This design was run with a modified .lib file in place of the original IHP SG13G2 PDK's. Gate delays, capacitances and power were changed (see the excerpt below), so these are not the results of the original IHP SG13G2. The PDK's .lef, .gds and wire RC files are unchanged.

<file path="src/rtl/jpeg_bit_packer.sv">
// rtl/jpeg_bit_packer.sv - packs Huffman code bundles MSB-first into a byte-stuffed JPEG entropy stream.
module jpeg_bit_packer #(
  parameter int NUM_AC = 8,
  parameter int ACC_W  = 64
) (
  input  logic        clk,
  input  logic        rst_n,
  input  logic        in_valid,
  output logic        in_ready,
  input  logic [4:0]  code_length_DC,
  input  logic [19:0] code_out_DC,
  input  logic [4:0]  code_length1,
  input  logic [31:0] code_out1,
  input  logic [4:0]  code_length2,
  input  logic [31:0] code_out2,
  input  logic [4:0]  code_length3,
  input  logic [31:0] code_out3,
  input  logic [4:0]  code_length4,
  input  logic [31:0] code_out4,
  input  logic [4:0]  code_length5,
  input  logic [31:0] code_out5,
  input  logic [4:0]  code_length6,
  input  logic [31:0] code_out6,
  input  logic [4:0]  code_length7,
  input  logic [31:0] code_out7,
  input  logic [4:0]  code_length8,
  input  logic [31:0] code_out8,
  input  logic [4:0]  code_length_table,
  input  logic [31:0] code_out_table,
  input  logic        flush,
  output logic        out_valid,
  input  logic        out_ready,
  output logic [7:0]  out_byte,
  output logic        flush_done,
  output logic [15:0] byte_count
);

  localparam int NSLOT  = NUM_AC + 2;
  localparam int SLOT_W = $clog2(NSLOT);
  localparam int CNT_W  = $clog2(ACC_W) + 1;

  typedef enum logic [1:0] {IDLE, PACK, PAD, DRAIN} state_t;

  state_t            state;
  logic [SLOT_W-1:0] slot;
  logic [4:0]        len_r  [NSLOT];
  logic [31:0]       code_r [NSLOT];
  logic [ACC_W-1:0]  acc;
  logic [CNT_W-1:0]  cnt;
  logic              stuff_pending;

  logic        slot_go;
  logic [4:0]  app_len;
  logic [31:0] app_bits;
  logic        load;
  logic        ext;
  logic [7:0]  top_byte;

  assign in_ready = (state == IDLE);

  // Valid bits sit right-aligned in acc; anything above cnt is don't-care.
  always_comb begin
    slot_go  = (state == PACK) && (cnt <= CNT_W'(32));
    app_len  = '0;
    app_bits = '0;
    if (slot_go) begin
      app_len  = len_r[slot];
      app_bits = code_r[slot] & ((32'd1 << len_r[slot]) - 32'd1);
    end else if ((state == PAD) && (cnt[2:0] != 3'd0)) begin
      app_len  = 5'd8 - {2'b00, cnt[2:0]};
      app_bits = (32'd1 << app_len) - 32'd1;
    end
    load     = !out_valid || out_ready;
    ext      = load && !stuff_pending && (cnt >= CNT_W'(8));
    top_byte = 8'(acc >> (cnt - CNT_W'(8)));
  end

  always_ff @(posedge clk or negedge rst_n) begin
    if (!rst_n) begin
      state         <= IDLE;
      slot          <= '0;
      acc           <= '0;
      cnt           <= '0;
      stuff_pending <= 1'b0;
      out_valid     <= 1'b0;
      out_byte      <= 8'h00;
      flush_done    <= 1'b0;
      byte_count    <= 16'd0;
      for (int i = 0; i < NSLOT; i++) begin
        len_r[i]  <= '0;
        code_r[i] <= '0;
      end
    end else begin
      flush_done <= 1'b0;
      acc        <= (acc << app_len) | ACC_W'(app_bits);
      cnt        <= cnt + CNT_W'(app_len) - (ext ? CNT_W'(8) : CNT_W'(0));

      if (load) begin
        if (stuff_pending) begin
          out_byte      <= 8'h00;
          out_valid     <= 1'b1;
          stuff_pending <= 1'b0;
        end else if (ext) begin
          out_byte      <= top_byte;
          out_valid     <= 1'b1;
          stuff_pending <= (top_byte == 8'hFF);
        end else begin
          out_valid <= 1'b0;
        end
      end

      if (out_valid && out_ready)
        byte_count <= byte_count + 16'd1;

      case (state)
        IDLE: begin
          if (in_valid) begin
            len_r[0]        <= code_length_DC;
            code_r[0]       <= {12'd0, code_out_DC};
            len_r[1]        <= code_length1;
            code_r[1]       <= code_out1;
            len_r[2]        <= code_length2;
            code_r[2]       <= code_out2;
            len_r[3]        <= code_length3;
            code_r[3]       <= code_out3;
            len_r[4]        <= code_length4;
            code_r[4]       <= code_out4;
            len_r[5]        <= code_length5;
            code_r[5]       <= code_out5;
            len_r[6]        <= code_length6;
            code_r[6]       <= code_out6;
            len_r[7]        <= code_length7;
            code_r[7]       <= code_out7;
            len_r[8]        <= code_length8;
            code_r[8]       <= code_out8;
            len_r[NSLOT-1]  <= code_length_table;
            code_r[NSLOT-1] <= code_out_table;
            slot            <= '0;
            state           <= PACK;
          end else if (flush) begin
            state <= PAD;
          end
        end
        PACK: begin
          if (slot_go) begin
            if (slot == SLOT_W'(NSLOT - 1))
              state <= IDLE;
            else
              slot <= slot + SLOT_W'(1);
          end
        end
        PAD: state <= DRAIN;
        DRAIN: begin
          // No handshake can be in flight here, so the clear never races an increment.
          if ((cnt == '0) && !stuff_pending && !out_valid) begin
            flush_done <= 1'b1;
            byte_count <= 16'd0;
            state      <= IDLE;
          end
        end
        default: state <= IDLE;
      endcase
    end
  end

endmodule

</file>
<file path="config.mk">
export PLATFORM = ihp-sg13g2
export DESIGN_NAME = jpeg_bit_packer
export DESIGN_NICKNAME = d
export VERILOG_FILES = /design/src/rtl/jpeg_bit_packer.sv
export SDC_FILE = /design/constraint.sdc
export NUM_CORES = 1
export LEC_CHECK = 0
export BUFFER_PORTS_ARGS = -buffer_cell sg13g2_buf_2
export CAP_MARGIN = 20
export CORE_ASPECT_RATIO = 1.75
export CORE_MARGIN = 20
export CORE_UTILIZATION = 60
export CTS_BUF_LIST = sg13g2_buf_8
export DETAILED_ROUTE_END_ITERATION = 12
export LIB_FILES = /design/modified/sg13g2_stdcell_typ_1p20V_25C.lib
export PLACE_DENSITY = 0.84
export SETUP_SLACK_MARGIN = 0.5
export SYNTH_ARGS = -nofsm -noshare
export SYNTH_HDL_FRONTEND = slang
export SYNTH_SLANG_ARGS = --single-unit
</file>
<file path="constraint.sdc">
create_clock -name clk -period 3.1 [get_ports clk]
set_input_delay 0.31 -clock clk [delete_from_list [all_inputs] [get_ports clk]]
set_output_delay 0.31 -clock clk [all_outputs]
set_load 0.01 [all_outputs]
</file>
<file path="ihp-sg13g2_excerpts/config.mk">
# From ihp-sg13g2/config.mk (excerpt)
# The design's config.mk overrides what is set with ?=.
export DONT_USE_CELLS += \
sg13g2_lgcp_1 \
sg13g2_sighold \
sg13g2_slgcp_1 \
sg13g2_dfrbp_2
export IO_PLACER_V ?= Metal2
export IO_PLACER_H ?= Metal3
export MIN_ROUTING_LAYER    ?= Metal2
export MAX_ROUTING_LAYER    ?= Metal5
</file>
<file path="ihp-sg13g2_excerpts/tech.lef">
# From ihp-sg13g2/lef/sg13g2_tech.lef (excerpt)
LAYER Metal2
  TYPE ROUTING ;
  DIRECTION VERTICAL ;
  PITCH 0.48 ;
  WIDTH 0.20 ;
END Metal2
LAYER Metal3
  TYPE ROUTING ;
  DIRECTION HORIZONTAL ;
  PITCH 0.42 ;
  WIDTH 0.20 ;
END Metal3
LAYER Metal4
  TYPE ROUTING ;
  DIRECTION VERTICAL ;
  PITCH 0.48 ;
  WIDTH 0.20 ;
END Metal4
LAYER Metal5
  TYPE ROUTING ;
  DIRECTION HORIZONTAL ;
  PITCH 0.42 ;
  WIDTH 0.20 ;
END Metal5
# From ihp-sg13g2/lef/sg13g2_stdcell.lef (excerpt)
SITE CoreSite
  CLASS CORE ;
  SIZE 0.48 BY 3.78 ;
END CoreSite
</file>
<file path="ihp-sg13g2_excerpts/setRC.tcl">
# From ihp-sg13g2/setRC.tcl (excerpt)
# Resistance in kohm and capacitance in pF, per um of wire. Final timing uses extracted values instead.
set_layer_rc -layer Metal2 -resistance 2.53519E-03 -capacitance 1.69121E-04
set_layer_rc -layer Metal3 -resistance 1.54329E-03 -capacitance 1.82832E-04
set_layer_rc -layer Metal4 -resistance 6.31424E-04 -capacitance 1.66454E-04
set_layer_rc -layer Metal5 -resistance 6.84051E-04 -capacitance 8.57431E-05
set_wire_rc -signal -resistance 2.07259E-03 -capacitance 1.73072E-04
set_wire_rc -clock -resistance 2.48603E-03 -capacitance 1.44812E-04
</file>
<file path="ihp-sg13g2_excerpts/modified/cells.lib">
/* modified .lib (not the original values) */
/* An excerpt, not the whole library; the values are the modified ones that the flow read. Cells:
   for some kinds of gate, the type with the most total area after synthesis of the first run. Some
   cells of the worst setup path after synthesis of the first run are included. Some of that path's
   arcs have their delay table, with only the index points near the path's slews and loads. The
   other tables are samples, cut to their first index points. Everything else is left out. */
/* /design/modified/sg13g2_stdcell_typ_1p20V_25C.lib (modified) */
library (sg13g2_stdcell_typ_1p20V_25C) {
  delay_model : table_lookup;
  capacitive_load_unit (1,pf);
  leakage_power_unit : "1pW";
  time_unit : "1ns";
  voltage_unit : "1V";
  nom_voltage : 1.2;
  power_lut_template (POWER_7x7ds1) {
    variable_1 : input_transition_time;
    variable_2 : total_output_net_capacitance;
  }
  lu_table_template (TIMING_DELAY_7x7ds1) {
    variable_1 : input_net_transition;
    variable_2 : total_output_net_capacitance;
  }
  power_lut_template (passive_POWER_7x1ds1) {
    variable_1 : input_transition_time;
  }
  cell (sg13g2_a21oi_2) {
    area : 14.5152;
    pin (Y) {
      direction : "output";
      function : "!((A1*A2)+B1)";
      timing () {
        related_pin : "A2";
        timing_sense : negative_unate;
        timing_type : combinational;
        cell_fall (TIMING_DELAY_7x7ds1) {
          index_1 ("0.0186, 0.0966");
          index_2 ("0.001, 0.0468, 0.078");
          values ( \
            "0.0342091, 0.115857, 0.169735", \
            "0.0577084, 0.147262, 0.201567" \
          );
        }
      }
    }
    pin (A1) {
      direction : "input";
      capacitance : 0.005348;
    }
    pin (A2) {
      direction : "input";
      capacitance : 0.00559386;
    }
    pin (B1) {
      direction : "input";
      capacitance : 0.0051889;
    }
  }
  cell (sg13g2_a22oi_1) {
    area : 10.8486;
    cell_leakage_power : 108.315;
    pin (Y) {
      direction : "output";
      function : "!((A1*A2)+(B1*B2))";
    }
    pin (A1) {
      direction : "input";
      capacitance : 0.00285532;
    }
    pin (A2) {
      direction : "input";
      capacitance : 0.00284803;
    }
    pin (B1) {
      direction : "input";
      capacitance : 0.00279484;
    }
    pin (B2) {
      direction : "input";
      capacitance : 0.00277416;
    }
  }
  cell (sg13g2_and2_1) {
    area : 9.072;
    cell_leakage_power : 79.8138;
    pin (X) {
      direction : "output";
      function : "(A*B)";
      timing () {
        related_pin : "A";
        timing_sense : positive_unate;
        timing_type : combinational;
        cell_rise (TIMING_DELAY_7x7ds1) {
          index_1 ("0.0186, 0.0966, 0.174");
          index_2 ("0.001, 0.0234, 0.039");
          values ( \
            "0.0430934, 0.0878033, 0.11621", \
            "0.0640167, 0.109359, 0.137717", \
            "0.0777472, 0.123627, 0.152131" \
          );
        }
      }
    }
    pin (A) {
      direction : "input";
      capacitance : 0.00231373;
    }
    pin (B) {
      direction : "input";
      capacitance : 0.00230787;
    }
  }
  cell (sg13g2_buf_1) {
    area : 7.2576;
    cell_leakage_power : 54.0553;
    pin (X) {
      direction : "output";
      function : "A";
      internal_power () {
        related_pin : "A";
        rise_power (POWER_7x7ds1) {
          index_1 ("0.0186, 0.0966, 0.174");
          index_2 ("0.001, 0.0234, 0.039");
          values ( \
            "0.00514298, 0.00551198, 0.0055025", \
            "0.00489874, 0.0052012, 0.00527032", \
            "0.00493294, 0.00515481, 0.00516257" \
          );
        }
      }
    }
    pin (A) {
      direction : "input";
      capacitance : 0.00258026;
    }
  }
  cell (sg13g2_buf_16) {
    area : 45.36;
    pin (X) {
      direction : "output";
      function : "A";
      timing () {
        related_pin : "A";
        timing_sense : positive_unate;
        timing_type : combinational;
        cell_rise (TIMING_DELAY_7x7ds1) {
          index_1 ("0.0186, 0.0966");
          index_2 ("0.001, 0.3744");
          values ( \
            "0.0481339, 0.11175", \
            "0.0805046, 0.145147" \
          );
        }
      }
    }
    pin (A) {
      direction : "input";
      capacitance : 0.0194369;
    }
  }
  cell (sg13g2_dfrbpq_1) {
    area : 48.9888;
    cell_leakage_power : 219.522;
    pin (Q) {
      direction : "output";
      function : "IQ";
      timing () {
        related_pin : "CLK";
        timing_sense : non_unate;
        timing_type : rising_edge;
        cell_rise (TIMING_DELAY_7x7ds1) {
          index_1 ("0.0186, 0.0966");
          index_2 ("0.001, 0.0234");
          values ( \
            "0.107855, 0.152874", \
            "0.133779, 0.179194" \
          );
        }
      }
    }
    pin (CLK) {
      direction : "input";
      capacitance : 0.00216035;
      internal_power () {
        rise_power (passive_POWER_7x1ds1) {
          index_1 ("0.0186, 0.0966, 0.174");
          values ( \
            "0.00740136, 0.00714254, 0.00716022" \
          );
        }
      }
    }
    pin (D) {
      direction : "input";
      capacitance : 0.0011073;
    }
    pin (RESET_B) {
      direction : "input";
      capacitance : 0.00396759;
    }
    ff (IQ,IQN) {
      clear : "RESET_B'";
      clocked_on : "CLK";
      next_state : "D";
    }
  }
  cell (sg13g2_inv_1) {
    area : 5.4432;
    cell_leakage_power : 31.5016;
    pin (Y) {
      direction : "output";
      function : "!(A)";
      timing () {
        related_pin : "A";
        timing_sense : negative_unate;
        timing_type : combinational;
        cell_rise (TIMING_DELAY_7x7ds1) {
          index_1 ("0.0186, 0.0966, 0.174");
          index_2 ("0.001, 0.0234, 0.039");
          values ( \
            "0.0135727, 0.056032, 0.0845704", \
            "0.02629, 0.0840701, 0.113746", \
            "0.0326431, 0.10628, 0.139416" \
          );
        }
      }
    }
    pin (A) {
      direction : "input";
      capacitance : 0.00326889;
    }
  }
  cell (sg13g2_mux2_1) {
    area : 18.144;
    cell_leakage_power : 133.023;
    pin (X) {
      direction : "output";
      function : "(!S*A0)+(S*A1)";
      timing () {
        related_pin : "A1";
        timing_sense : positive_unate;
        timing_type : combinational;
        cell_fall (TIMING_DELAY_7x7ds1) {
          index_1 ("0.0186, 0.0966");
          index_2 ("0.001, 0.0234, 0.039");
          values ( \
            "0.103783, 0.183792, 0.223935", \
            "0.137682, 0.218748, 0.259099" \
          );
        }
      }
      internal_power () {
        related_pin : "S";
        rise_power (POWER_7x7ds1) {
          index_1 ("0.0186, 0.0966, 0.174");
          index_2 ("0.001, 0.0234, 0.039");
          values ( \
            "0.00608144, 0.00633644, 0.00635486", \
            "0.00602024, 0.00626231, 0.00630144", \
            "0.00599933, 0.00619397, 0.00623524" \
          );
        }
      }
    }
    pin (A0) {
      direction : "input";
      capacitance : 0.00278055;
    }
    pin (A1) {
      direction : "input";
      capacitance : 0.00288461;
    }
    pin (S) {
      direction : "input";
      capacitance : 0.00505031;
    }
  }
  cell (sg13g2_nand2_1) {
    area : 7.2576;
    cell_leakage_power : 47.9349;
    pin (Y) {
      direction : "output";
      function : "!(A*B)";
    }
    pin (A) {
      direction : "input";
      capacitance : 0.00219331;
    }
    pin (B) {
      direction : "input";
      capacitance : 0.00226337;
    }
  }
  cell (sg13g2_nand2b_1) {
    area : 9.072;
    pin (Y) {
      direction : "output";
      function : "!(!A_N*B)";
      timing () {
        related_pin : "A_N";
        timing_sense : positive_unate;
        timing_type : combinational;
        cell_rise (TIMING_DELAY_7x7ds1) {
          index_1 ("0.0186, 0.0966, 0.174");
          index_2 ("0.001, 0.0234");
          values ( \
            "0.0562571, 0.126968", \
            "0.0922764, 0.163604", \
            "0.114993, 0.186973" \
          );
        }
      }
    }
    pin (A_N) {
      direction : "input";
      capacitance : 0.00170406;
    }
    pin (B) {
      direction : "input";
      capacitance : 0.00229928;
    }
  }
  cell (sg13g2_nor2_1) {
    area : 7.2576;
    cell_leakage_power : 33.1694;
    pin (Y) {
      direction : "output";
      function : "!(A+B)";
      timing () {
        related_pin : "A";
        timing_sense : negative_unate;
        timing_type : combinational;
        cell_rise (TIMING_DELAY_7x7ds1) {
          index_1 ("0.0186, 0.0966");
          index_2 ("0.001, 0.0234");
          values ( \
            "0.0415284, 0.171188", \
            "0.0649545, 0.202" \
          );
        }
      }
    }
    pin (A) {
      direction : "input";
      capacitance : 0.00291905;
    }
    pin (B) {
      direction : "input";
      capacitance : 0.0028023;
    }
  }
  cell (sg13g2_o21ai_1) {
    area : 9.072;
    cell_leakage_power : 51.9224;
    pin (Y) {
      direction : "output";
      function : "!((A1+A2)*B1)";
      timing () {
        related_pin : "A1";
        timing_sense : negative_unate;
        timing_type : combinational;
        cell_rise (TIMING_DELAY_7x7ds1) {
          index_1 ("0.0186, 0.0966");
          index_2 ("0.001, 0.0234, 0.039");
          values ( \
            "0.0481259, 0.161011, 0.238308", \
            "0.0686508, 0.184343, 0.261844" \
          );
        }
      }
    }
    pin (A1) {
      direction : "input";
      capacitance : 0.00330412;
    }
    pin (A2) {
      direction : "input";
      capacitance : 0.00327379;
    }
    pin (B1) {
      direction : "input";
      capacitance : 0.00314544;
    }
  }
  cell (sg13g2_or2_1) {
    area : 9.072;
    cell_leakage_power : 88.4691;
    pin (X) {
      direction : "output";
      function : "(A+B)";
    }
    pin (A) {
      direction : "input";
      capacitance : 0.00209844;
    }
    pin (B) {
      direction : "input";
      capacitance : 0.00195255;
    }
  }
  cell (sg13g2_or3_1) {
    area : 12.7008;
    pin (X) {
      direction : "output";
      function : "(A+B+C)";
      timing () {
        related_pin : "C";
        timing_sense : positive_unate;
        timing_type : combinational;
        cell_rise (TIMING_DELAY_7x7ds1) {
          index_1 ("0.0186, 0.0966, 0.174");
          index_2 ("0.001, 0.0234, 0.039");
          values ( \
            "0.0468115, 0.101693, 0.137636", \
            "0.0768972, 0.132524, 0.16858", \
            "0.0957986, 0.152409, 0.188659" \
          );
        }
      }
    }
    pin (A) {
      direction : "input";
      capacitance : 0.0022051;
    }
    pin (B) {
      direction : "input";
      capacitance : 0.00214849;
    }
    pin (C) {
      direction : "input";
      capacitance : 0.00204262;
    }
  }
  cell (sg13g2_xnor2_1) {
    area : 14.5152;
    cell_leakage_power : 155.814;
    pin (Y) {
      direction : "output";
      function : "!(A^B)";
      timing () {
        related_pin : "A";
        timing_sense : non_unate;
        timing_type : combinational;
        cell_rise (TIMING_DELAY_7x7ds1) {
          index_1 ("0.0186, 0.0966");
          index_2 ("0.001, 0.0234");
          values ( \
            "0.0489565, 0.167773", \
            "0.073744, 0.196725" \
          );
        }
      }
    }
    pin (A) {
      direction : "input";
      capacitance : 0.00432878;
    }
    pin (B) {
      direction : "input";
      capacitance : 0.003918;
    }
  }
}
</file>
# results with the modified .lib
======== Use of the excerpt's cells after synthesis of the first run ========
cells by type
  library cell                   number  total area (um^2)
  dfrbpq_1                       453     22191.9
  mux2_1                         622     11285.6
  buf_1                          173     1255.6
  o21ai_1                        109     988.8
  a22oi_1                        68      737.7
  nand2_1                        101     733.0
  nor2_1                         101     733.0
  xnor2_1                        16      232.2
  buf_16                         5       226.8
  and2_1                         24      217.7
  nand2b_1                       21      190.5
  or2_1                          13      117.9
  inv_1                          19      103.4
  or3_1                          6       76.2
  a21oi_2                        3       43.5
  types not in the excerpt (21)  471     9585.5
  all cells                      2205    48719.5

======== Cell delays on the worst setup path before layout of the first run ========
OpenSTA, ideal clock, no wires.
launch
  path type ............................... reg2reg
  launch clock arrival .................... 0.0000 ns
arc by arc
  library cell  pins    edge in and out  slew at the input (ns)  fanout  output load (pF)  cell delay (ns)
  dfrbpq_1      CLK->Q  rise->rise       0.0000                  1       0.0198            0.1393
  buf_16        A->X    rise->rise       0.0615                  9       0.0226            0.0697
  nand2b_1      A_N->Y  rise->rise       0.0186                  1       0.0044            0.0670
  buf_4         A->X    rise->rise       0.0358                  8       0.0204            0.0825
  or3_1         C->X    rise->rise       0.0329                  1       0.0044            0.0607
  buf_4         A->X    rise->rise       0.0265                  7       0.0268            0.0827
  a21oi_2       A2->Y   rise->fall       0.0377                  2       0.0054            0.0480
  a221oi_1      B1->Y   fall->rise       0.0317                  1       0.0099            0.1513
  buf_8         A->X    rise->rise       0.1625                  9       0.1044            0.1347
  buf_16        A->X    rise->rise       0.0589                  10      0.0656            0.0760
  mux2_2        S->X    rise->fall       0.0274                  3       0.0085            0.1889
  mux2_2        A1->X   fall->fall       0.0481                  2       0.0057            0.1484
  mux2_1        A1->X   fall->fall       0.0439                  2       0.0056            0.1312
  mux2_2        A1->X   fall->fall       0.0460                  2       0.0056            0.1472
  mux2_1        A0->X   fall->fall       0.0437                  1       0.0011            0.1153
end of the path
  data arrival time ....................... 1.6429 ns
  required time ........................... 3.0157 ns
  path slack .............................. 1.3728 ns

# results with the modified .lib
==> summary.md, run 1 <==
| Metric | Value |
|---|---|
| Net Switching | 7.977 mW |
| Arrival @ worst endpoint | 2.65 ns |
| Clk buf depth | 3 |
| Failing checks | max-fanout violations |
| CP endpoint kind | flip-flop |
| Post-route setup TNS | 0 ns |
| Root buffer cell | buf_8 |
| Ant. Diodes | 0 |
| Worst Hold Class | primary input to flip-flop |
| Die Ht | 417.0 µm |
| Worst-Margin Slew | 0.5355 ns |
| Yosys cell types | 36 |
| Syn Area/Cell | 22.10 µm² |
| Main synth FF type | dfrbpq_1 |
| Area leader, netlist | dfrbpq_1 |
| Unrepaired setup endpoints after global routing | no |
| First-pass GRT wire length | about 170 mm |
| R2R Path Start | slot[0] |
| H-tree levels | 4 |
| Vias/cell | 7.714 |
| Gp weighted congestion | 0.6540 |
| Pleak | roughly 1200 nW |
| Internal | 13.71 mW |
| Initial cell density of the core | 0.6055 |
| DR DRC count | 0 |
| VDD IR-drop max | around 0.0062 V |
| Post-DR wirelength/cell | 42.36 µm |
| TritonCTS clock tree | built |
| Clk sink count | 453 |
| Worst Min Path Start | code_out7[6] |
| DR iter-0 viols | between 1,500 and 2,000 |
| Routed WL | 115.7 mm |
| Antenna-violating nets left | 0 |
| Core Box Area | between 80,000 and 90,000 µm² |
| Post-route insts no fill | between 2,000 and 3,000 |
| Post-synthesis cell count | approximately 2,200 |
| Comb power frac | 0.425 |
| Total Routing Usage GR | 0.1395 |
| Hold Fails Final Rpt | 0 |
| N_taps | 0 |
| Minimum clock period | 2.437 ns |
| Synth Cell Area | 48,720 µm² |
| Number of port buffers | 380 |
| Slew Limit Fails | 0 |
| Largest net degree at the start of global routing | 17 |
| Chip width | 255.4 µm |
| Layout net count | 3,087 |
| Pre-CTS setup slack | between 0.5 and 0.6 ns |
| Post-synthesis sequential area ratio | 0.4555 |
| Die area | roughly 110,000 µm² |
| Vias in the first global route | about 21,000 |
| Largest cells by area after synthesis | dfrbpq_1 46%, mux2_1 23%, mux4_1 12%, buf_1 2.6%, o21ai_1 2.0% |
| Clk slew on worst S/H paths | 0.03 ns |
| Syn. warnings | 1 |
| Part of the cycle the worst path needs | 0.7862 |
| Syn-to-layout area delta | 10.80% |
| Run status | finished with violations |
| Yosys reg bits | about 450 |
| FMAX | 410.3 MHz |
| Placed cells | 2,641 |
| Worst skew pair latency | 0.31 ns |
| Setup violations, final | 0 |
| Detailed placement HPWL | 95.38 mm |
| Crit-path max FO | 8 |
| Relative slew slack | 0.7864 |
| Initial antenna violation count | 0 |
| Worst Setup SP | slot[0] |
| Rows | 99 |
| Max-fanout violation count | 1 |
| Placed inst area | 51,980 µm² |
| Clock Power Share | 0.145 |
| Synth top area share | 0.4555 |
| Share of cells above drive strength 1 | 0.1908 |
| Power Dens Cells | 401.7 nW/µm² |
| Skew final | 0.01591 ns |
| TritonCTS Buffers | 74 |
| Crit path kind | flip-flop to flip-flop |
| Hold buffers post-CTS | 0 |
| Finished Cell Area | 53,980 µm² |
| Commonest non-fill, non-tap cells in the layout | 622 x mux2_1, 453 x dfrbpq_1, 406 x buf_2, 296 x buf_1, 156 x mux4_1 |
| Drt first pass iters | 5 |
| Most common cell after layout, fill and taps aside | mux2_1 |
| Syn nets | between 2,000 and 3,000 |
| Sw frac | 0.3678 |
| Final worst slack | about 0.66 ns |
| Via Count | 21,060 |
| Worst EP required | 3.31 ns |
| Worst Setup Start Kind | flip-flop |
| Hold Slack | 0.1723 ns |
| Max-Cap Viols | 0 |
| Flop pwr share | 0.429 |
| GRT overflow | 0 |
| Ports | between 300 and 400 |
[timing repair]
action | CTS | global route
setup buffers | 0 | 7
setup endpoints to repair | 0 | 37
resized for setup | 0 | 7
[synth_stat cells (all sizes together), types with 9 or more instances]
| library cell | count |
|---|---|
| inv | 20 |
| mux4 | 156 |
| nor2 | 103 |
| nand3 | 30 |
| nor3 | 20 |
| dfrbpq | 453 |
| a22oi | 68 |
| or2 | 13 |
| xor2 | 10 |
| nand2 | 103 |
| o21ai | 109 |
| nand2b | 21 |
| mux2 | 644 |
| and2 | 24 |
| nor2b | 21 |
| a221oi | 15 |
| buf | 262 |
| a21o | 9 |
| a21oi | 78 |
| xnor2 | 16 |
[final timing paths]
check / slack, ns / cells past startpoint / endpoint
min in group asynchronous: 0.24 / 1 / acc[13]
worst max register to register: 0.66 / 12 / acc[34]
worst min-delay path: 0.17 / 2 / code_r[70]
max in group asynchronous: 1.92 / 6 / code_r[89]
worst max-delay path: 0.66 / 12 / acc[34]
worst min register to register: 0.20 / 1 / byte_count[15]
[logic make-up (layout without fill, tap and decap cells)]
group | after synthesis | after routing | share of synthesized area
multiplexers | 800 | 800 | 0.3627
flip-flops | 453 | 453 | 0.4555
AND/OR/NAND/NOR | 365 | 365 | 0.06275
buffers and inverters | 282 | 807 | 0.05422
AO/OA/AOI/OAI | 279 | 279 | 0.05711
XOR/XNOR | 26 | 26 | 0.007746
[critical path, cell delays in order, from the launching register on]
cell and delay (ns):
dfrbpq_1 0.18, buf_1 0.18, mux4_1 0.30, nor2b_1 0.10, a21oi_2 0.04, a221oi_1 0.11
buf_1 0.19, buf_1 0.16, buf_1 0.20, mux4_1 0.39, mux2_1 0.16, mux2_1 0.16
mux2_1 0.17
[power groups by stage]
stage | clock [mW] | combinational [mW] | sequential (mW)
6_report | 3.15 | 9.22 | 9.31
5_1_grt | 3.34 | 9.88 | 9.51
4_1_cts | 3.13 | 8.97 | 9.29
3_5_place_dp | 0 | 8.89 | 9.31
3_3_place_gp | 0 | 8.62 | 9.15
2_1_floorplan | 0 | 6.85 | 8.47
[sequential cells by signal, indices dropped and copies added (netlist names)]
| register | cells |
|---|---|
| len_r | 50 |
| flush_done | 1 |
| state | 2 |
| out_byte | 8 |
| slot | 4 |
| stuff_pending | 1 |
| cnt | 7 |
| acc | 64 |
| code_r | 299 |
| byte_count | 16 |
| out_valid | 1 |
[layout make-up]
cell class	count	area [µm²]
clock buffer	81	1911
clock inverter	1	7.258
fill	3420	26490
inverter	20	110.7
multi-input combinational	1470	23890
sequential	453	22190
timing repair buffer	705	5875
[per-layer routing]
metal	share of wire	global-route usage	wire (µm)
Metal2	0.51	0.3668	59450
Metal4	0.11	0.03143	12520
Metal5	0.00077	0	89
Metal3	0.38	0.1838	43590
[per-stage QoR]
| step | total power [mW] | utilization |
|---|---|---|
| after floorplan | 15.32 | - |
| after global placement | 17.77 | 0.6460 |
| after detailed placement | 18.20 | 0.6460 |
| after CTS | 21.39 | 0.6698 |
| after global routing | 22.72 | 0.6708 |
| final | 21.69 | 0.6708 |
No activity file was read; power rests on OpenSTA's default activity.
==> run 2: changes to the inputs <==
--- a/config.mk
+++ b/config.mk
@@ -9,11 +9,11 @@
 export CAP_MARGIN = 20
 export CORE_ASPECT_RATIO = 1.75
 export CORE_MARGIN = 20
-export CORE_UTILIZATION = 60
+export CORE_UTILIZATION = 54
 export CTS_BUF_LIST = sg13g2_buf_8
 export DETAILED_ROUTE_END_ITERATION = 12
 export LIB_FILES = /design/modified/sg13g2_stdcell_typ_1p20V_25C.lib
-export PLACE_DENSITY = 0.84
+export PLACE_DENSITY = 0.8
 export SETUP_SLACK_MARGIN = 0.5
 export SYNTH_ARGS = -nofsm -noshare
 export SYNTH_HDL_FRONTEND = slang
==> constraint.sdc (replaced) <==
create_clock -name clk -period 2.2 [get_ports clk]
set_input_delay 0.22 -clock clk [delete_from_list [all_inputs] [get_ports clk]]
set_output_delay 0.22 -clock clk [all_outputs]
set_load 0.01 [all_outputs]
# results with the modified .lib
==> summary.md, run 2 (synthesis results as in run 1) <==
| Metric | Value |
|---|---|
| Run status | finished with violations (unchanged) |
| Failing checks | max-fanout violations (unchanged) |
| Clk buf depth | 3 (unchanged) |
| Post-DR wirelength/cell | 41.10 µm (was 42.36 µm) |
| Arrival @ worst endpoint | 2.15 ns (was 2.65 ns) |
| Clk slew on worst S/H paths | 0.03 ns (about the same) |
| Critical path's largest stage delay | 0.29 ns (was 0.39 ns) |
| Relative slew slack | 0.8528 (was 0.7864) |
| Ports | 390 (unchanged) |
| FMAX | 513.2 MHz (was 410.3 MHz) |
| Ant. Diodes | 0 (unchanged) |
| Pleak | 1497 nW (was 1232 nW) |
| Worst skew pair latency | 0.30 ns (was 0.31 ns) |
| DR DRC count | 0 (unchanged) |
| WP buf/inv | 4 (unchanged) |
| Die area | 116,800 µm² (was 106,500 µm²) |
| Part of the cycle the worst path needs | 0.8857 (was 0.7862) |
| Minimum clock period | 1.948 ns (was 2.437 ns) |
| Post-route setup TNS | 0 ns (unchanged) |
| Vias in the first global route | 21,150 (was 20,860) |
| Crit-path cells | mux4_1 -> nor2b_2 -> a21oi_2 -> a221oi_1 -> buf_8 -> buf_16 -> buf_1 -> buf_8 -> mux4_1 -> mux2_1 -> mux2_1 -> mux2_2 (was buf_1 -> mux4_1 -> nor2b_1 -> a21oi_2 -> a221oi_1 -> buf_1 -> buf_1 -> buf_1 -> mux4_1 -> mux2_1 -> mux2_1 -> mux2_1) |
| Max-Cap Viols | 0 (unchanged) |
| Root buffer cell | buf_8 (unchanged) |
| Share of cells above drive strength 1 | 0.2419 (was 0.1908) |
| Antenna-violating nets left | 0 (unchanged) |
| Worst EP required | 2.40 ns (was 3.31 ns) |
| Most flops, register | code_r (unchanged) |
| DR iter-0 viols | 1,682 (was 1,794) |
| Worst-Margin Slew | 0.3691 ns (was 0.5355 ns) |
| Clk sink count | 453 (unchanged) |
| VDD IR-drop max | 0.006274 V (was 0.006246 V) |
| Initial cell density of the core | 0.5470 (was 0.6055) |
| Total Routing Usage GR | 0.1280 (was 0.1395) |
| Setup violations, final | 0 (unchanged) |
| Via Count | 21,370 (was 21,060) |
| Max reg flops | 299 (unchanged) |
| Initial antenna violation count | 0 (unchanged) |
| Hold Fails Final Rpt | 0 (unchanged) |
| Largest regs | code_r: 299 flops, acc: 64 flops, len_r: 50 flops (unchanged) |
| Top delay family on crit path | multiplexers (unchanged) |
| Skew final | 0.009746 ns (was 0.01591 ns) |
| Slew Limit Fails | 0 (unchanged) |
| Routed WL | 118.4 mm (was 115.7 mm) |
| Core Box Area | 89,070 µm² (was 80,470 µm²) |
| Power Dens Cells | 567.2 nW/µm² (was 401.7 nW/µm²) |
| Hold buffers post-CTS | 0 (unchanged) |
| Post-route insts no fill | 2,881 (was 2,730) |
| Most common cell after layout, fill and taps aside | mux2_1 (unchanged) |
| Chip width | 267.1 µm (was 255.4 µm) |
| Layout net count | 3,237 (was 3,087) |
| N_taps | 0 (unchanged) |
| Worst Setup Start Kind | flip-flop (unchanged) |
| Rows | 104 (was 99) |
| Max-fanout violation count | 1 (unchanged) |
| # fillers | 3,980 (was 3,420) |
| Largest net degree at the start of global routing | 17 (unchanged) |
| Worst Hold Class | primary input to flip-flop (unchanged) |
| Commonest non-fill, non-tap cells in the layout | 599 x mux2_1, 454 x buf_2, 447 x dfrbpq_1, 339 x buf_1, 156 x mux4_1 (was 622 x mux2_1, 453 x dfrbpq_1, 406 x buf_2, 296 x buf_1, 156 x mux4_1) |
| Placed cells | 2,690 (was 2,641) |
| Crit path kind | flip-flop to flip-flop (unchanged) |
| H-tree levels | 4 (unchanged) |
| CP max stage cell | mux4_1 (unchanged) |
| Detailed placement HPWL | 96.22 mm (was 95.38 mm) |
| Number of port buffers | 380 (unchanged) |
| Gp weighted congestion | 0.6848 (was 0.6540) |
| Vias/cell | 7.418 (was 7.714) |
| Crit-path max FO | 6 (was 8) |
| Unrepaired setup endpoints after global routing | yes (was no) |
| Die Ht | 437.4 µm (was 417.0 µm) |
| Syn-to-layout area delta | 15.75% (was 10.80%) |
| TritonCTS Buffers | 74 (unchanged) |
| CP endpoint kind | flip-flop (unchanged) |
| GRT overflow | 0 (unchanged) |
| First-pass GRT wire length | 169.7 mm (was 167.3 mm) |
| TritonCTS clock tree | built (unchanged) |
| Drt first pass iters | 7 (was 5) |
run 2: final timing paths:
kind,endpoint,from,slack [ns],cells after the start
min in group asynchronous,code_r[195],rst_n,0.27,2
max reg2reg,acc[34],slot[0],0.25,12
max in group asynchronous,code_r[251],rst_n,1.32,5
min,state[1],flush,0.09,3
max,acc[34],slot[0],0.25,12
min reg2reg,out_byte[1],out_byte[1],0.20,2
run 2: final cells by class:
| class | instances | area, µm² | share of cell area |
|---|---|---|---|
| flip-flops and latches | 453 | 22200 | 0.3937 |
| multi-input cells | 1470 | 24120 | 0.4277 |
| inverters | 20 | 110.7 | 0.001962 |
| clock buffers | 81 | 1911 | 0.03388 |
| clock inverters | 2 | 10.89 | 0.0001930 |
| repair buffers | 855 | 8041 | 0.1426 |
run 2: metal layers:
metal,share of wire,track usage,wire length [µm],vias to the layer above
Metal3,0.38,0.1684,44480,1168
Metal2,0.52,0.3387,61020,10210
Metal5,0.00012,0,14,-
Metal4,0.11,0.02754,12900,22
Metal1,-,-,-,9969
run 2: stage by stage:
stage | setup WS [ns] | hold slack [ns] | util | area (µm²) | total power, mW
2_1_floorplan | 0.4898 | 0.1987 | - | 48730 | 21.59
3_3_place_gp | 0.1926 | 0.1894 | 0.5917 | 52700 | 25.47
3_5_place_dp | 0.1476 | 0.1990 | 0.5917 | 52700 | 26.00
4_1_cts | 0.2948 | 0.03663 | 0.6255 | 55710 | 31.14
5_1_grt | 0.1528 | 0.01328 | 0.6332 | 56400 | 33.50
6_report | 0.2516 | 0.08660 | 0.6332 | 56400 | 31.99
run 2: where the power goes:
group / internal, mW / switching [mW]
registers: 11.1 / 1.97
logic: 6.76 / 7.72
clock network: 2.44 / 2.00
run 2: what timing repair did:
action                                  4_1_cts  5_1_grt
endpoints found under the setup margin       78       78
setup buffers                                69       39
resized for setup                           110       77
pin swaps                                    20       15
run 2: worst min-delay path, stage by stage:
cell and delay, ns:
buf_2 0.06, a21oi_1 0.05, nor2_1 0.03
==> run 3: changes to the inputs <==
--- a/config.mk
+++ b/config.mk
@@ -14,6 +14,7 @@
 export DETAILED_ROUTE_END_ITERATION = 12
 export LIB_FILES = /design/modified/sg13g2_stdcell_typ_1p20V_25C.lib
 export PLACE_DENSITY = 0.8
+export RECOVER_POWER = 25
 export SETUP_SLACK_MARGIN = 0.5
 export SYNTH_ARGS = -nofsm -noshare
 export SYNTH_HDL_FRONTEND = slang
==> constraint.sdc (replaced) <==
create_clock -name clk -period 1.73 [get_ports clk]
set_input_delay 0.2595 -clock clk [delete_from_list [all_inputs] [get_ports clk]]
set_output_delay 0.2595 -clock clk [all_outputs]
set_load 0.01 [all_outputs]
# results with the modified .lib
==> summary.md, run 3 (synthesis results as in run 1) <==
| Metric | Value |
|---|---|
| Failing checks | max-fanout violations, negative setup slack (was max-fanout violations) |
| Reg2Reg Setup Slack | -0.15 ns (was 0.25 ns) |
| Routed length on Metal4 | 15.20 mm (was 12.90 mm) |
| Slew Limit Fails | 0 (unchanged) |
| Worst Hold Class | primary input to flip-flop (unchanged) |
| Clk slew on worst S/H paths | 0.03 ns (about the same) |
| Max-Cap Viols | 0 (unchanged) |
| Worst skew pair latency | 0.30 ns (about the same) |
| H-tree levels | 4 (unchanged) |
| Post-DR wirelength/cell | 41.77 µm (was 41.10 µm) |
| Skew final | 0.01424 ns (was 0.009746 ns) |
| FMAX | 530.5 MHz (was 513.2 MHz) |
| Crit path kind | flip-flop to flip-flop (unchanged) |
| Placed cells | 2,834 (was 2,690) |
| Final Power | 42.56 mW (was 31.99 mW) |
| Die Ht | 437.4 µm (unchanged) |
| Via Count | 22,590 (was 21,370) |
| TritonCTS Buffers | 74 (unchanged) |
| Setup violations, final | 62 (was 0) |
| Pleak | 1433 nW (was 1497 nW) |
| Worst Setup Start Kind | flip-flop (unchanged) |
| Chip width | 267.1 µm (unchanged) |
| Ant. Diodes | 0 (unchanged) |
| Drt first pass iters | 5 (was 7) |
| N_taps | 0 (unchanged) |
| Post-route insts no fill | 3,015 (was 2,881) |
| CP endpoint kind | flip-flop (unchanged) |
| Layout net count | 3,372 (was 3,237) |
| Unrepaired setup endpoints after global routing | yes (unchanged) |
| Largest regs | code_r: 299 flops, acc: 64 flops, len_r: 50 flops (unchanged) |
| Max-fanout violation count | 1 (unchanged) |
| Total Routing Usage GR | 0.1355 (was 0.1280) |
| Crit-path max FO | 8 (was 6) |
| Largest net degree at the start of global routing | 17 (unchanged) |
| Power Dens Cells | 723.8 nW/µm² (was 567.2 nW/µm²) |
| Clk sink count | 453 (unchanged) |
| Most flops, register | code_r (unchanged) |
| Number of port buffers | 380 (unchanged) |
| Clock Power Share | 0.133 (was 0.139) |
| Antenna-violating nets left | 0 (unchanged) |
| Detailed placement HPWL | 100.2 mm (was 96.22 mm) |
| Net Switching | 15.63 mW (was 11.70 mW) |
| TritonCTS clock tree | built (unchanged) |
| Minimum clock period | 1.885 ns (was 1.948 ns) |
| Initial antenna violation count | 0 (unchanged) |
| Sw frac | 0.3672 (was 0.3656) |
| DR DRC count | 0 (unchanged) |
| Arrival @ worst endpoint | 2.10 ns (was 2.15 ns) |
| Comb power frac | 0.473 (was 0.453) |
| Worst-Margin Slew | 0.3703 ns (was 0.3691 ns) |
| Clk buf depth | 3 (unchanged) |
| DR iter-0 viols | 1,781 (was 1,682) |
| Die area | 116,800 µm² (unchanged) |
| Rows | 104 (unchanged) |
| Ports | 390 (unchanged) |
| Hold Fails Final Rpt | 0 (unchanged) |
| GRT overflow | 0 (unchanged) |
| Internal | 26.93 mW (was 20.29 mW) |
| Wl on Metal2 | 64.11 mm (was 61.02 mm) |
| VDD IR-drop max | 0.01366 V (was 0.006274 V) |
| Run status | finished with violations (unchanged) |
| Final worst slack | -0.1549 ns (was 0.2516 ns) |
| Root buffer cell | buf_8 (unchanged) |
| Metal3 WL | 46.40 mm (was 44.48 mm) |
| Worst EP required | 1.95 ns (was 2.40 ns) |
| Vias/cell | 7.494 (was 7.418) |
| Layout Utilization | 0.6602 (was 0.6332) |
| First-pass GRT wire length | 178.3 mm (was 169.7 mm) |
| Commonest non-fill, non-tap cells in the layout | 607 x mux2_1, 498 x buf_2, 446 x dfrbpq_1, 383 x buf_1, 156 x mux4_1 (was 599 x mux2_1, 454 x buf_2, 447 x dfrbpq_1, 339 x buf_1, 156 x mux4_1) |
| Part of the cycle the worst path needs | 1.090 (was 0.8857) |
| Vias in the first global route | 21,930 (was 21,150) |
| Max reg flops | 299 (unchanged) |
| Most common cell after layout, fill and taps aside | mux2_1 (unchanged) |
| Relative slew slack | 0.8523 (was 0.8528) |
| Core Box Area | 89,070 µm² (unchanged) |
| Initial cell density of the core | 0.5470 (unchanged) |
| Routed WL | 125.9 mm (was 118.4 mm) |
| Syn-to-layout area delta | 20.68% (was 15.75%) |
| Share of cells above drive strength 1 | 0.2687 (was 0.2419) |
| Flop pwr share | 0.395 (was 0.408) |
| Gp weighted congestion | 0.6318 (was 0.6848) |
[run 3: changes by cell type in the layout (fill, tap and decap cells not counted), moves of 14 or more]
cell and delta:
buf_1 +44, buf_16 +22, buf_2 +44, buf_8 +24
nor2_1 -14, nor2_2 +14
[run 3: final timing paths]
| check | start | endpoint | depth (start not counted) |
|---|---|---|---|
| min in group asynchronous | rst_n | byte_count[5] | 1 |
| worst max register to register | slot[0] | acc[62] | 14 |
| worst min register to register | out_byte[2] | out_byte[2] | 2 |
| max in group asynchronous | rst_n | code_r[160] | 5 |
| worst max-delay path | slot[0] | acc[62] | 14 |
| worst min-delay path | code_out3[18] | code_r[210] | 2 |
[run 3: worst max-delay path: stages (launching register included)]
cell	delay, ns
dfrbpq_2	0.14
mux4_1	0.25
nor2b_1	0.08
a21oi_2	0.04
a221oi_1	0.17
buf_8	0.14
buf_8	0.08
buf_1	0.08
mux2_1	0.21
buf_2	0.08
buf_1	0.06
mux4_1	0.21
and3_1	0.07
a221oi_1	0.11
nand2_1	0.08
[run 3: cell type report]
class                           count  area (µm²)
Inverter                           20       123.4
Clock buffer                       81        1911
Fill cell                        3778       30270
Clock inverter                      1       7.258
Timing Repair Buffer              990       10340
Multi-Input combinational cell   1470       24210
Sequential cell                   453       22200
[run 3: per-stage QoR]
step | hold WS [ns] | area, µm² | setup WS [ns] | TNS (ns)
after floorplan | 0.1986 | 49190 | 0.01990 | 0
after global placement | 0.1898 | 54440 | -0.3078 | -7.025
after detailed placement | 0.2020 | 54460 | -0.3804 | -9.173
after CTS | 0.07612 | 58060 | -0.1091 | -3.726
after global routing | 0.05456 | 58800 | -0.2602 | -12.47
final | 0.1225 | 58800 | -0.1549 | -6.589
[run 3: what timing repair did]
| action | 4_1_cts | 5_1_grt |
|---|---|---|
| gates resized for setup | 194 | 78 |
| setup buffers | 55 | 44 |
| pin swaps | 60 | 40 |
| setup endpoints to repair | 407 | 236 |
| hold buffers | 0 | 0 |
[run 3: power groups by stage]
stage                     sequential (mW)  combinational [mW]  clock [mW]
after global routing                 17.1                21.4        6.00
after global placement               16.5                16.9           0
after floorplan                      15.2                12.6           0
final                                16.8                20.1        5.64
after CTS                            16.7                18.9        5.63
after detailed placement             16.7                17.4           0
[run 3: routing by layer]
metal | GRT usage | part of all wire | up-vias
Metal4 | 0.02968 | 0.12 | 20
Metal2 | 0.3615 | 0.51 | 10860
Metal5 | 0.0005261 | 0.0018 | -
Metal1 | - | - | 10250
Metal3 | 0.1749 | 0.37 | 1464
